## src/rtl/fold_sig_accum.sv

```systemverilog
// rtl/fold_sig_accum.sv - rotate-XOR frame signature accumulator with hold handshake
// Define FOLD_SIG_CNT_EN to add the saturating beat_cnt output.
module fold_sig_accum #(
  parameter logic [7:0] SEED_A = 8'hA5,
  parameter logic [7:0] SEED_B = 8'h5A
) (
  input  logic       clk,
  input  logic       rst,
  input  logic       in_valid,
  output logic       in_ready,
  input  logic [7:0] in_aa,
  input  logic [7:0] in_bb,
  input  logic       in_last,
  output logic       out_valid,
  input  logic       out_ready,
  output logic [7:0] sig_a,
  output logic [7:0] sig_b
`ifdef FOLD_SIG_CNT_EN
  ,
  output logic [7:0] beat_cnt
`endif
);

  localparam logic [0:0] ST_ACCUM = 1'b0;
  localparam logic [0:0] ST_HOLD  = 1'b1;

  logic [0:0] state_q, state_d;
  logic       in_ready_q, in_ready_d;
  logic [7:0] sig_a_q, sig_a_d;
  logic [7:0] sig_b_q, sig_b_d;

  function automatic logic [7:0] rotl1(input logic [7:0] x);
    return {x[6:0], x[7]};
  endfunction

  always_comb begin
    state_d = state_q;
    sig_a_d = sig_a_q;
    sig_b_d = sig_b_q;
    case (state_q)
      ST_ACCUM: begin
        if (in_valid) begin
          sig_a_d = rotl1(sig_a_q) ^ in_aa;
          sig_b_d = rotl1(sig_b_q) ^ in_bb;
          if (in_last) state_d = ST_HOLD;
        end
      end
      ST_HOLD: begin
        if (out_ready) begin
          state_d = ST_ACCUM;
          sig_a_d = SEED_A;
          sig_b_d = SEED_B;
        end
      end
    endcase
    // in_ready is its own flop so the output never decodes state combinationally
    in_ready_d = (state_d == ST_ACCUM);
  end

  always_ff @(posedge clk) begin
    if (rst) begin
      state_q    <= ST_ACCUM;
      in_ready_q <= 1'b1;
      sig_a_q    <= SEED_A;
      sig_b_q    <= SEED_B;
    end else begin
      state_q    <= state_d;
      in_ready_q <= in_ready_d;
      sig_a_q    <= sig_a_d;
      sig_b_q    <= sig_b_d;
    end
  end

  assign in_ready  = in_ready_q;
  assign out_valid = state_q[0];
  assign sig_a     = sig_a_q;
  assign sig_b     = sig_b_q;

`ifdef FOLD_SIG_CNT_EN
  logic [7:0] cnt_q, cnt_d;

  always_comb begin
    cnt_d = cnt_q;
    if (state_q == ST_ACCUM) begin
      if (in_valid && (cnt_q != 8'hFF)) cnt_d = cnt_q + 8'd1;
    end else if (out_ready) begin
      cnt_d = 8'd0;
    end
  end

  always_ff @(posedge clk) begin
    if (rst) cnt_q <= 8'd0;
    else     cnt_q <= cnt_d;
  end

  assign beat_cnt = cnt_q;
`endif

endmodule
```

## config.mk

```make
export PLATFORM = ihp-sg13g2
export DESIGN_NAME = fold_sig_accum
export DESIGN_NICKNAME = d
export VERILOG_FILES = /design/src/rtl/fold_sig_accum.sv
export SDC_FILE = /design/constraint.sdc
export NUM_CORES = 1
export LEC_CHECK = 0
export BUFFER_PORTS_ARGS = -buffer_cell sg13g2_buf_1
export CAP_MARGIN = 25
export CORE_AREA = 20 20 89 92
export CTS_CLUSTER_SIZE = 6
export DETAILED_ROUTE_END_ITERATION = 6
export DIE_AREA = 0 0 109 112
export PLACE_DENSITY_LB_ADDON = 0.3
export SYNTH_ARGS = -nofsm -noshare
export SYNTH_HDL_FRONTEND = slang
export SYNTH_SLANG_ARGS = --single-unit
```

## constraint.sdc

```tcl
create_clock -name clk -period 1 [get_ports clk]
set_input_delay 0.1 -clock clk [delete_from_list [all_inputs] [get_ports clk]]
set_output_delay 0.1 -clock clk [all_outputs]
set_load 0.02 [all_outputs]
```

## Word level (Yosys, flattened, before mapping)

Index checks and enable logic that the tools add are counted.

| storage, ports and cells | value |
|---|---|
| register bits | 18 |
| latch bits | 0 |
| memory bits (writable) | 0 |
| memory bits (read-only) | 0 |
| bits of input ports | 21 |
| logic and storage cells | 21 |
| memories kept | 0 |

| cells by class | value |
|---|---|
| add/subtract/negate cells | 0 |
| $mul | 0 |
| divide/modulo/power cells | 0 |
| $lt $le $gt $ge | 0 |
| equal/unequal tests | 2 |
| shift-type cells | 0 |
| mux-type cells | 10 |
| bitwise operators | 4 |
| reduce and logical (&&, ||, !) cells | 1 |

Operator list:

| cell | number |
|---|---|
| two-way mux 8 bit | 4 |
| one-hot mux 8 bit (2 select lines) | 2 |
| XOR 8 bit | 2 |
| != test 2 bit, second input constant | 2 |
| two-way mux 1 bit | 3 |
| NOT 1 bit | 2 |
| one-hot mux 1 bit (2 select lines) | 1 |
| AND reduction 2 bit | 1 |

## Logic depth before layout (Yosys ltp)

Gate-level depths: netlist (run 1).

| logic depth | value |
|---|---|
| word-level depth | 4 |
| gate-level depth with buffers | 6 |

## Worst setup path after synthesis (run 1)

Ideal clock, no wire load.

| timing | value |
|---|---|
| path type | reg-to-reg |
| from | reg state_q, in the netlist out_valid |
| to | reg sig_b_q[0], in the netlist sig_b[0] |
| data arrival time | 0.780 ns |
| slack | 0.102 ns |
| cell stages (with the launch flop) | 7 |
| path buffers | 3 |
| clock period less this slack | 0.898 ns |
| cells stage by stage | dfrbpq_1 -> nand2b_2 -> buf_8 -> and2_1 -> buf_8 -> buf_16 -> a21o_1 |

| between the ends | value |
|---|---|
| longest elaborated chain between the ends | 3 |

RTL lines:

| what | line | RTL |
|---|---|---|
| start: declaration | 27 | `logic [0:0] state_q, state_d;` |
| start signal: assignment | 67 | `state_q <= state_d;` |
| NOT 1 bit | n/a |  |
| != test 2 bit (no line) | n/a |  |
| AND reduction 2 bit (no line) | n/a |  |
| end signal: assignment | 70 | `sig_b_q <= sig_b_d;` |
| end: declaration | 30 | `logic [7:0] sig_b_q, sig_b_d;` |

Several ways; a longest one is shown, not always the timed one.
A chain may end at the register's enable or synchronous reset.

## Worst setup path after layout (run 1)

| timing | value |
|---|---|
| from | reg state_q, in the netlist out_valid |
| to | reg sig_b_q[4], in the netlist sig_b[4] |

Same word-level chain as after synthesis.

==> results of run 1 <==
==> cell families after synthesis <==
| group | count (synthesis) |
|---|---|
| DFF | 18 |
| buffers and inverters | 13 |
| xor gates and xnor gates | 16 |
| AOI/OAI and AO/OA | 18 |
| other | 1 |
| and+or+nand+nor | 13 |
==> how the worst max path moves through the flow <==
stage,from,endpoint,slack (ns),cells past startpoint
final,out_valid,sig_b[4],0.1,4
after global routing,out_valid,sig_a[7],0.008,4
after CTS,out_valid,sig_b[4],0.09,4
after detailed placement,out_valid,sig_b[3],0.13,4
after global placement,out_valid,sig_b[3],0.16,4
after floorplan,out_valid,sig_b[0],0.10,6
==> critical path, cell delays in order (launching register included) <==
cell,delay (ns)
dfrbpq_1,0.21
nand2b_2,0.13
buf_1,0.14
nor2_2,0.19
a22oi_1,0.11
==> per-layer routing <==
| metal | wire length, um | vias up | track usage (%) |
|---|---|---|---|
| Metal5 | 0 | - | 0 |
| Metal4 | 9 | 0 | 0 |
| Metal3 | 1560 | 2 | 6.91 |
| Metal2 | 1650 | 295 | 9.51 |
| Metal1 | - | 382 | - |
==> cell type report <==
type	instances	area, um^2
Fill cell	308	2660
Sequential cell	18	882
Multi-Input combinational cell	47	572
Timing Repair Buffer	42	321
Tie cell	18	131
Inverter	9	49.0
Clock buffer	5	45.4
Clock inverter	2	10.9
==> cell usage in the layout (no fill, tap or decap), drive strengths merged, types with 2 or more instances in the layout <==
| master | n |
|---|---|
| a21o | 9 |
| a22oi | 8 |
| buf | 47 |
| dfrbpq | 18 |
| inv | 11 |
| nand2b | 2 |
| nor3 | 8 |
| tiehi | 18 |
| xnor2 | 16 |
==> through the flow <==
stage               cells  utilization, %
floorplan              96               -
global placement      134            41.8
detailed placement    134            41.8
CTS                   141            43.0
global route          141            43.0
finish                141            43.0
==> flip-flops by register name, indices dropped and copies added, names as in the netlist <==
register   flops
in_ready       1
sig_a          8
out_valid      1
sig_b          8
==> power by group through the flow <==
| stage | Clock, mW | Sequential (mW) | Combinational [mW] |
|---|---|---|---|
| after floorplan | 0 | 1.08 | 0.112 |
| after global placement | 0 | 1.05 | 0.204 |
| after detailed placement | 0 | 1.05 | 0.204 |
| after CTS | 0.285 | 1.03 | 0.206 |
| after global routing | 0.314 | 1.04 | 0.225 |
| final | 0.274 | 1.03 | 0.201 |
==> metrics, run 1 <==
synth top area cells dfrbpq_1 55%, xnor2_1 14%, a21o_1 7.1%, a22oi_1 5.4%, nor3_1 4.5%; Hold Path End sig_a[5]; Setup violations, final 0; Reg2Reg Launch Point out_valid; Req. time, crit path 1.07 ns; Overall Power 1.51 mW; class of the worst hold path primary input to register; RSZ-0062 raised after global routing no; worst-path fanout max 8; Taps Inserted 0; DR iter-0 viols 30; die span in x 109 um; GRT Util Overall 4.02%; Hold Path Cell Cnt 3; Simple-Gate Fraction of Synth Area 8.01%; Syn-to-layout area delta 24.9%; Setup TNS Final 0 ns; Root Buffer buf_2; Hold WS 0.107 ns; Detail Route Antenna Nets 0; Clock power frac 18.2%; Die ar. 0.0122 mm^2; post-CTS sizing 0; first-pass GRT wire length 5.09 mm; placed instance area 0.00195 mm^2; Post-synth top cells 18 x dfrbpq_1, 16 x xnor2_1, 9 x a21o_1, 9 x inv_1; Initial Util 34.5%; Ant. Diodes 0; clock buffer depth 2; Final Hold Fails 0; Setup Skew 0.00407 ns; layout cell share with drive strength beyond 1 5.67%; cell count after synthesis 79; RR Endpoint sig_b[4]; Final min period 0.905 ns; initial antenna violation count 0; Int Pwr 1.20 mW; Compound-Gate Fraction of Synth Area 13.1%; worst vdd ir 3440 uV; Worst Reg-to-Reg Cells 4; Final Cycle Share 90.5%; DP Worst Slack 0.126 ns; DRC 0; Initial DRT Pass Iterations 3; switching part of the total 20.7%; CTS hold repair buffers 0; Critical Setup Path Class register to register; vias in the first global route 788; Synth cell types 16; Reg power frac 68.5%; Worst setup EP type register; Final Worst Setup Slack 0.0955 ns; CTS Buf Count 5; core footprint 0.00467 mm^2; total number of vias 679; # rows 18; CTS sink count 18; top-area cell type share of the netlist area 54.8%; Yosys top cell by area dfrbpq_1; I/O pin total 39; Max Cap Viol 0; final wirelength 3.22 mm; Pleak 170 nW; sequential area share after synthesis 54.8%; Setup Buffers After CTS 0; gpl congestion 0.574; number of buffers added on ports 38; Net Sw Power 0.311 mW; Seq cells post-synth 18; CTS tree done; PwrDens 750 mW/mm^2; Arrival @ worst endpoint 0.97 ns; yosys warns 1; GRT overflow 0; Worst slew margin 92.9%; main combinational cell family by area after synthesis XOR/XNOR gates; top_reg_cell synth dfrbpq_1; hold_sp in_aa[5]; max-fanout violation count 0; pin count of the biggest net entering global routing 9; Nets 162; Clk Latency, worst-skew pair 0.19 ns; H-tree Lvls 2; fmax 1110 MHz; Final Max Tran Viols 0; clock transition at the registers of the reported paths 0.06 ns; DIE HEIGHT 112 um; worst reg-to-reg setup slack 0.1 ns; HPWL Detailed 2.67 mm; most frequent cell after synthesis dfrbpq_1; post-synthesis instance area 0.00161 mm^2; post-synthesis mux area share 0%; Worst Max-Slew Pin Slew 0.179 ns; Wirelength per Cell 22.9 um; xor and xnor fraction of the mapped netlist area 14.4%; outcome finished clean; vias per cell 4.82; CP Launch Type register; Comb power frac 13.3%; Avg Cell Area, Syn 20.4 um^2; Final Cell Area 0.00201 mm^2
Power figures use the tool's default switching activity.
==> run 2, diff against run 1 <==
Settings changed: CORE_AREA 20 20 89 92 to 20 20 83 86, DIE_AREA 0 0 109 112 to 0 0 103 106.
==> run 2 against run 1 <==
  * Clock power is essentially flat
  * Setup slack improved by 0.0099 ns
  * Worst hold slack better by 0.0020 ns
  * Die area decreased by 11%
  * Largest cell class unchanged
  * Highest routed layer unchanged
==> metrics, run 2 (synthesis gave the netlist of run 1 again) <==
gpl congestion 0.531; Worst Max-Slew Pin Slew 0.196 ns; class of the worst hold path primary input to register; Clk Latency, worst-skew pair 0.19 ns; # rows 16; DIE HEIGHT 106 um; Max Cap Viol 0; Initial Util 42.6%; Final min period 0.895 ns; Clock power frac 18.1%; Setup Buffers After CTS 0; die span in x 103 um; first-pass GRT wire length 4.88 mm; worst vdd ir 3660 uV; CP Buf/Inv Count 1; PwrDens 751 mW/mm^2; number of buffers added on ports 38; Setup Skew 0.00518 ns; Final Cycle Share 89.5%; CP Launch Type register; Wirelength per Cell 21.9 um; H-tree Lvls 2; Worst slew margin 92.2%; CTS Buf Count 5; DP Worst Slack 0.137 ns; Metal2 wire length 1.62 mm; Metal3 routed WL 1.46 mm; GRT Util Overall 4.34%; initial antenna violation count 0; clock buffer depth 2; Setup TNS Final 0 ns; I/O pin total 39; final wirelength 3.09 mm; Initial DRT Pass Iterations 3; switching part of the total 20.4%; Final Worst Setup Slack 0.105 ns; Final Max Tran Viols 0; Final Hold Fails 0; CTS hold repair buffers 0; RSZ-0062 raised after global routing no; Int Pwr 1.19 mW; vias in the first global route 730; DRC 0; commonest non-fill, non-tap cell in the layout buf_1; Worst path depth 4; Reg power frac 68.9%; max-fanout violation count 0; Detail Route Antenna Nets 0; pin count of the biggest net entering global routing 9; Hold Path Cell Cnt 3; slowest CP cell dfrbpq_1; DR iter-0 viols 63; CP delay by family, top simple AND/OR/NAND/NOR gates; FILL cells 227; layout cell share with drive strength beyond 1 4.96%; post-CTS sizing 0; Worst Reg-to-Reg Cells 4; worst-path fanout max 8; core footprint 0.00377 mm^2; most frequent cells in the layout 42 x buf_1, 18 x dfrbpq_1, 18 x tiehi; fmax 1120 MHz; Nets 162; CP peak stage delay 0.22 ns; total number of vias 677; CTS sink count 18; vias per cell 4.80; Critical Setup Path Class register to register; Comb power frac 13.0%; Root Buffer buf_2; Final Util 52.8%; CTS tree done; routed wl Metal4 9 um; Worst setup EP type register; Net Sw Power 0.306 mW; GRT overflow 0; Taps Inserted 0; critical path cell sequence nand2b_2 > and2_1 > buf_1 > a21o_1; HPWL Detailed 2.52 mm; Arrival @ worst endpoint 0.97 ns; Pleak 116 nW; Die ar. 0.0109 mm^2; Syn-to-layout area delta 23.9%; Setup violations, final 0; Req. time, crit path 1.08 ns; outcome finished clean; clock transition at the registers of the reported paths 0.06 ns; Ant. Diodes 0
run 2: cell count changes in the layout (fill, tap and decap cells not counted):
cell and change:
buf_1 +1, buf_8 -1
run 2: power groups by stage:
stage	logic [mW]	clock network [mW]	registers, mW
5_1_grt	0.216	0.313	1.04
2_1_floorplan	0.112	0	1.08
6_report	0.195	0.272	1.03
3_3_place_gp	0.196	0	1.05
3_5_place_dp	0.197	0	1.05
4_1_cts	0.198	0.283	1.03
run 2: final timing paths:
path,startpoint,end,slack (ns)
setup / recovery,out_valid,sig_b[2],0.11
hold / removal,in_aa[0],sig_a[0],0.11
setup reg to reg,out_valid,sig_b[2],0.11
hold reg to reg,sig_a[0],sig_a[0],0.32
run 2: per-layer routing:
layer   GRT usage [%]  vias up  share of wire [%]
Metal1              -      382                  -
Metal2           11.3      293                 52
Metal3           6.78        2                 47
Metal4              0        0               0.29
Metal5              0        -                  0
run 2: through the flow:
step | hold slack [ns] | instance area, um^2 | total power [mW] | std cells
6_report | 0.109 | 1990 | 1.50 | 141
5_1_grt | 0.0944 | 1990 | 1.56 | 141
4_1_cts | 0.103 | 1990 | 1.51 | 141
3_5_place_dp | 0.309 | 1940 | 1.24 | 134
3_3_place_gp | 0.306 | 1940 | 1.24 | 134
2_1_floorplan | 0.232 | 1730 | 1.19 | 96
run 2: cell type report:
class	count	area (um^2)	area share (%)
clock buffer	5	45.4	2.27
clock inverter	2	10.9	0.546
tie	18	131	6.55
sequential	18	882	44.2
timing repair buffer	42	305	15.3
multi-input combinational	47	572	28.7
inverter	9	49.0	2.46
run 2: worst reg2reg max path: cells and delay by family, from the launching register on:
kind / cells / stage delay, ns
flops: 1 / 0.22
compound gates: 1 / 0.14
simple gates: 2 / 0.25
buf+inv: 1 / 0.16
==> run 3, diff against run 2 <==
Settings changed: CORE_AREA 20 20 83 86 to 18 18 81 84, DIE_AREA 0 0 103 106 to 0 0 99 102, PLACE_DENSITY set to 0.69, PLACE_DENSITY_LB_ADDON 0.3 to not set.
==> run 3 against run 2 <==
  * Clock skew increased by 0.0057 ns
  * Critical path type unchanged
  * Die area decreased by 7.5%
  * Largest cell class unchanged
  * Cell area unchanged
  * Critical endpoint is now sig_a[6]
  * Sequential power about the same
  * Non-clock buffer count unchanged
==> metrics, run 3 (synthesis gave the netlist of run 1 again) <==
outcome finished clean; final wirelength 3.08 mm; CTS sink count 18; Hold Path Cell Cnt 3; H-tree Lvls 2; Final min period 0.887 ns; class of the worst hold path primary input to register; DIE HEIGHT 102 um; clock transition at the registers of the reported paths 0.06 ns; Wirelength per Cell 21.9 um; CTS Buf Count 5; CP Launch Type register; gpl congestion 0.532; Nets 162; Worst Reg-to-Reg Cells 4; clock buffer depth 2; CTS hold repair buffers 0; RSZ-0062 raised after global routing no; Req. time, crit path 1.08 ns; fin cells 141; Clk Latency, worst-skew pair 0.20 ns; layout cell share with drive strength beyond 1 4.96%; switching part of the total 20.3%; Initial Util 40.1%; Root Buffer buf_2; dpl cells 134; core footprint 0.00401 mm^2; Setup Buffers After CTS 0; hold_sp in_aa[0]; vias per cell 4.87; Setup TNS Final 0 ns; Ant. Diodes 0; PwrDens 750 mW/mm^2; worst-path fanout max 8; Taps Inserted 0; Final Cycle Share 88.7%; Critical Setup Path Class register to register; DRC 0; Final Max Tran Viols 0; first-pass GRT wire length 5.02 mm; I/O pin total 39; fmax 1130 MHz; Final Hold Fails 0; Detail Route Antenna Nets 0; Arrival @ worst endpoint 0.96 ns; post-CTS sizing 0; HPWL Detailed 2.59 mm; Worst setup EP type register; initial antenna violation count 0; Setup Skew 0.0109 ns; DR iter-0 viols 13; # rows 17; die span in x 99 um; vias in the first global route 791; max-fanout violation count 0; pin count of the biggest net entering global routing 9; CTS tree done; RR Endpoint sig_a[6]; Hold Path End sig_a[0]; most frequent cells in the layout 42 x buf_1, 18 x dfrbpq_1, 18 x tiehi; Reg power frac 69.0%; Worst slew margin 92.4%; Setup violations, final 0; Max Cap Viol 0; total number of vias 687; Pleak 132 nW; Comb power frac 13.1%; Clock power frac 17.8%; Int Pwr 1.19 mW; Net Sw Power 0.303 mW; Syn-to-layout area delta 23.9%; Die ar. 0.0101 mm^2; Reg2Reg Launch Point out_valid; commonest non-fill, non-tap cell in the layout buf_1; Initial DRT Pass Iterations 2; GRT Util Overall 4.83%; FILL cells 250; worst reg-to-reg setup slack 0.11 ns; number of buffers added on ports 38; GRT overflow 0; Worst Max-Slew Pin Slew 0.191 ns; worst vdd ir 3730 uV
-- run 3: cell counts in the layout (fill, tap and decap cells not counted) --
Identical to the previous run, type by type.
-- run 3: metrics by stage --
step / utilization (%) / power [mW] / hold slack (ns) / worst slack, ns / cell area [um^2]
floorplan: - / 1.19 / 0.232 / 0.102 / 1730
global placement: 48.3 / 1.24 / 0.305 / 0.155 / 1940
detailed placement: 48.3 / 1.25 / 0.316 / 0.114 / 1940
CTS: 49.7 / 1.51 / 0.109 / 0.0925 / 1990
global route: 49.7 / 1.57 / 0.0978 / 0.00773 / 1990
finish: 49.7 / 1.50 / 0.111 / 0.113 / 1990
-- run 3: per-layer routing --
layer	wire length (um)	part of all wire, %	up-vias	GRT usage (%)
Metal5	0	0	-	0
Metal1	-	-	381	-
Metal3	1320	43	8	7.66
Metal4	22	0.71	0	0
Metal2	1740	56	298	12.1
-- run 3: power by group through the flow --
stage	registers [mW]	clock network, mW	logic (mW)
final	1.03	0.267	0.196
after global routing	1.04	0.309	0.223
after CTS	1.03	0.277	0.200
after detailed placement	1.05	0	0.199
after global placement	1.05	0	0.196
after floorplan	1.08	0	0.112
-- run 3: worst max-delay path by stage --
stage                     slack, ns        to  startpoint  depth (start not counted)
after floorplan                0.10  sig_b[0]   out_valid                          6
after global placement         0.16  sig_b[0]         rst                          5
after detailed placement       0.11  sig_b[4]   out_valid                          4
after CTS                      0.09  sig_b[4]   out_valid                          4
after global routing          0.008  sig_b[2]   out_valid                          4
final                          0.11  sig_a[6]   out_valid                          4
-- run 3: final cells by class --
type	count	area [um^2]	share of cell area (%)
tie	18	131	6.55
timing repair buffer	42	305	15.3
clock buffer	5	45.4	2.27
clock inverter	2	10.9	0.546
multi-input combinational	47	572	28.7
inverter	9	49.0	2.46
sequential	18	882	44.2
-- run 3: worst max-delay path, cell delays in order, from the launching register on --
cell      delay [ns]
dfrbpq_1        0.23
nand2b_2        0.14
and2_1          0.10
buf_1           0.16
a21o_1          0.14
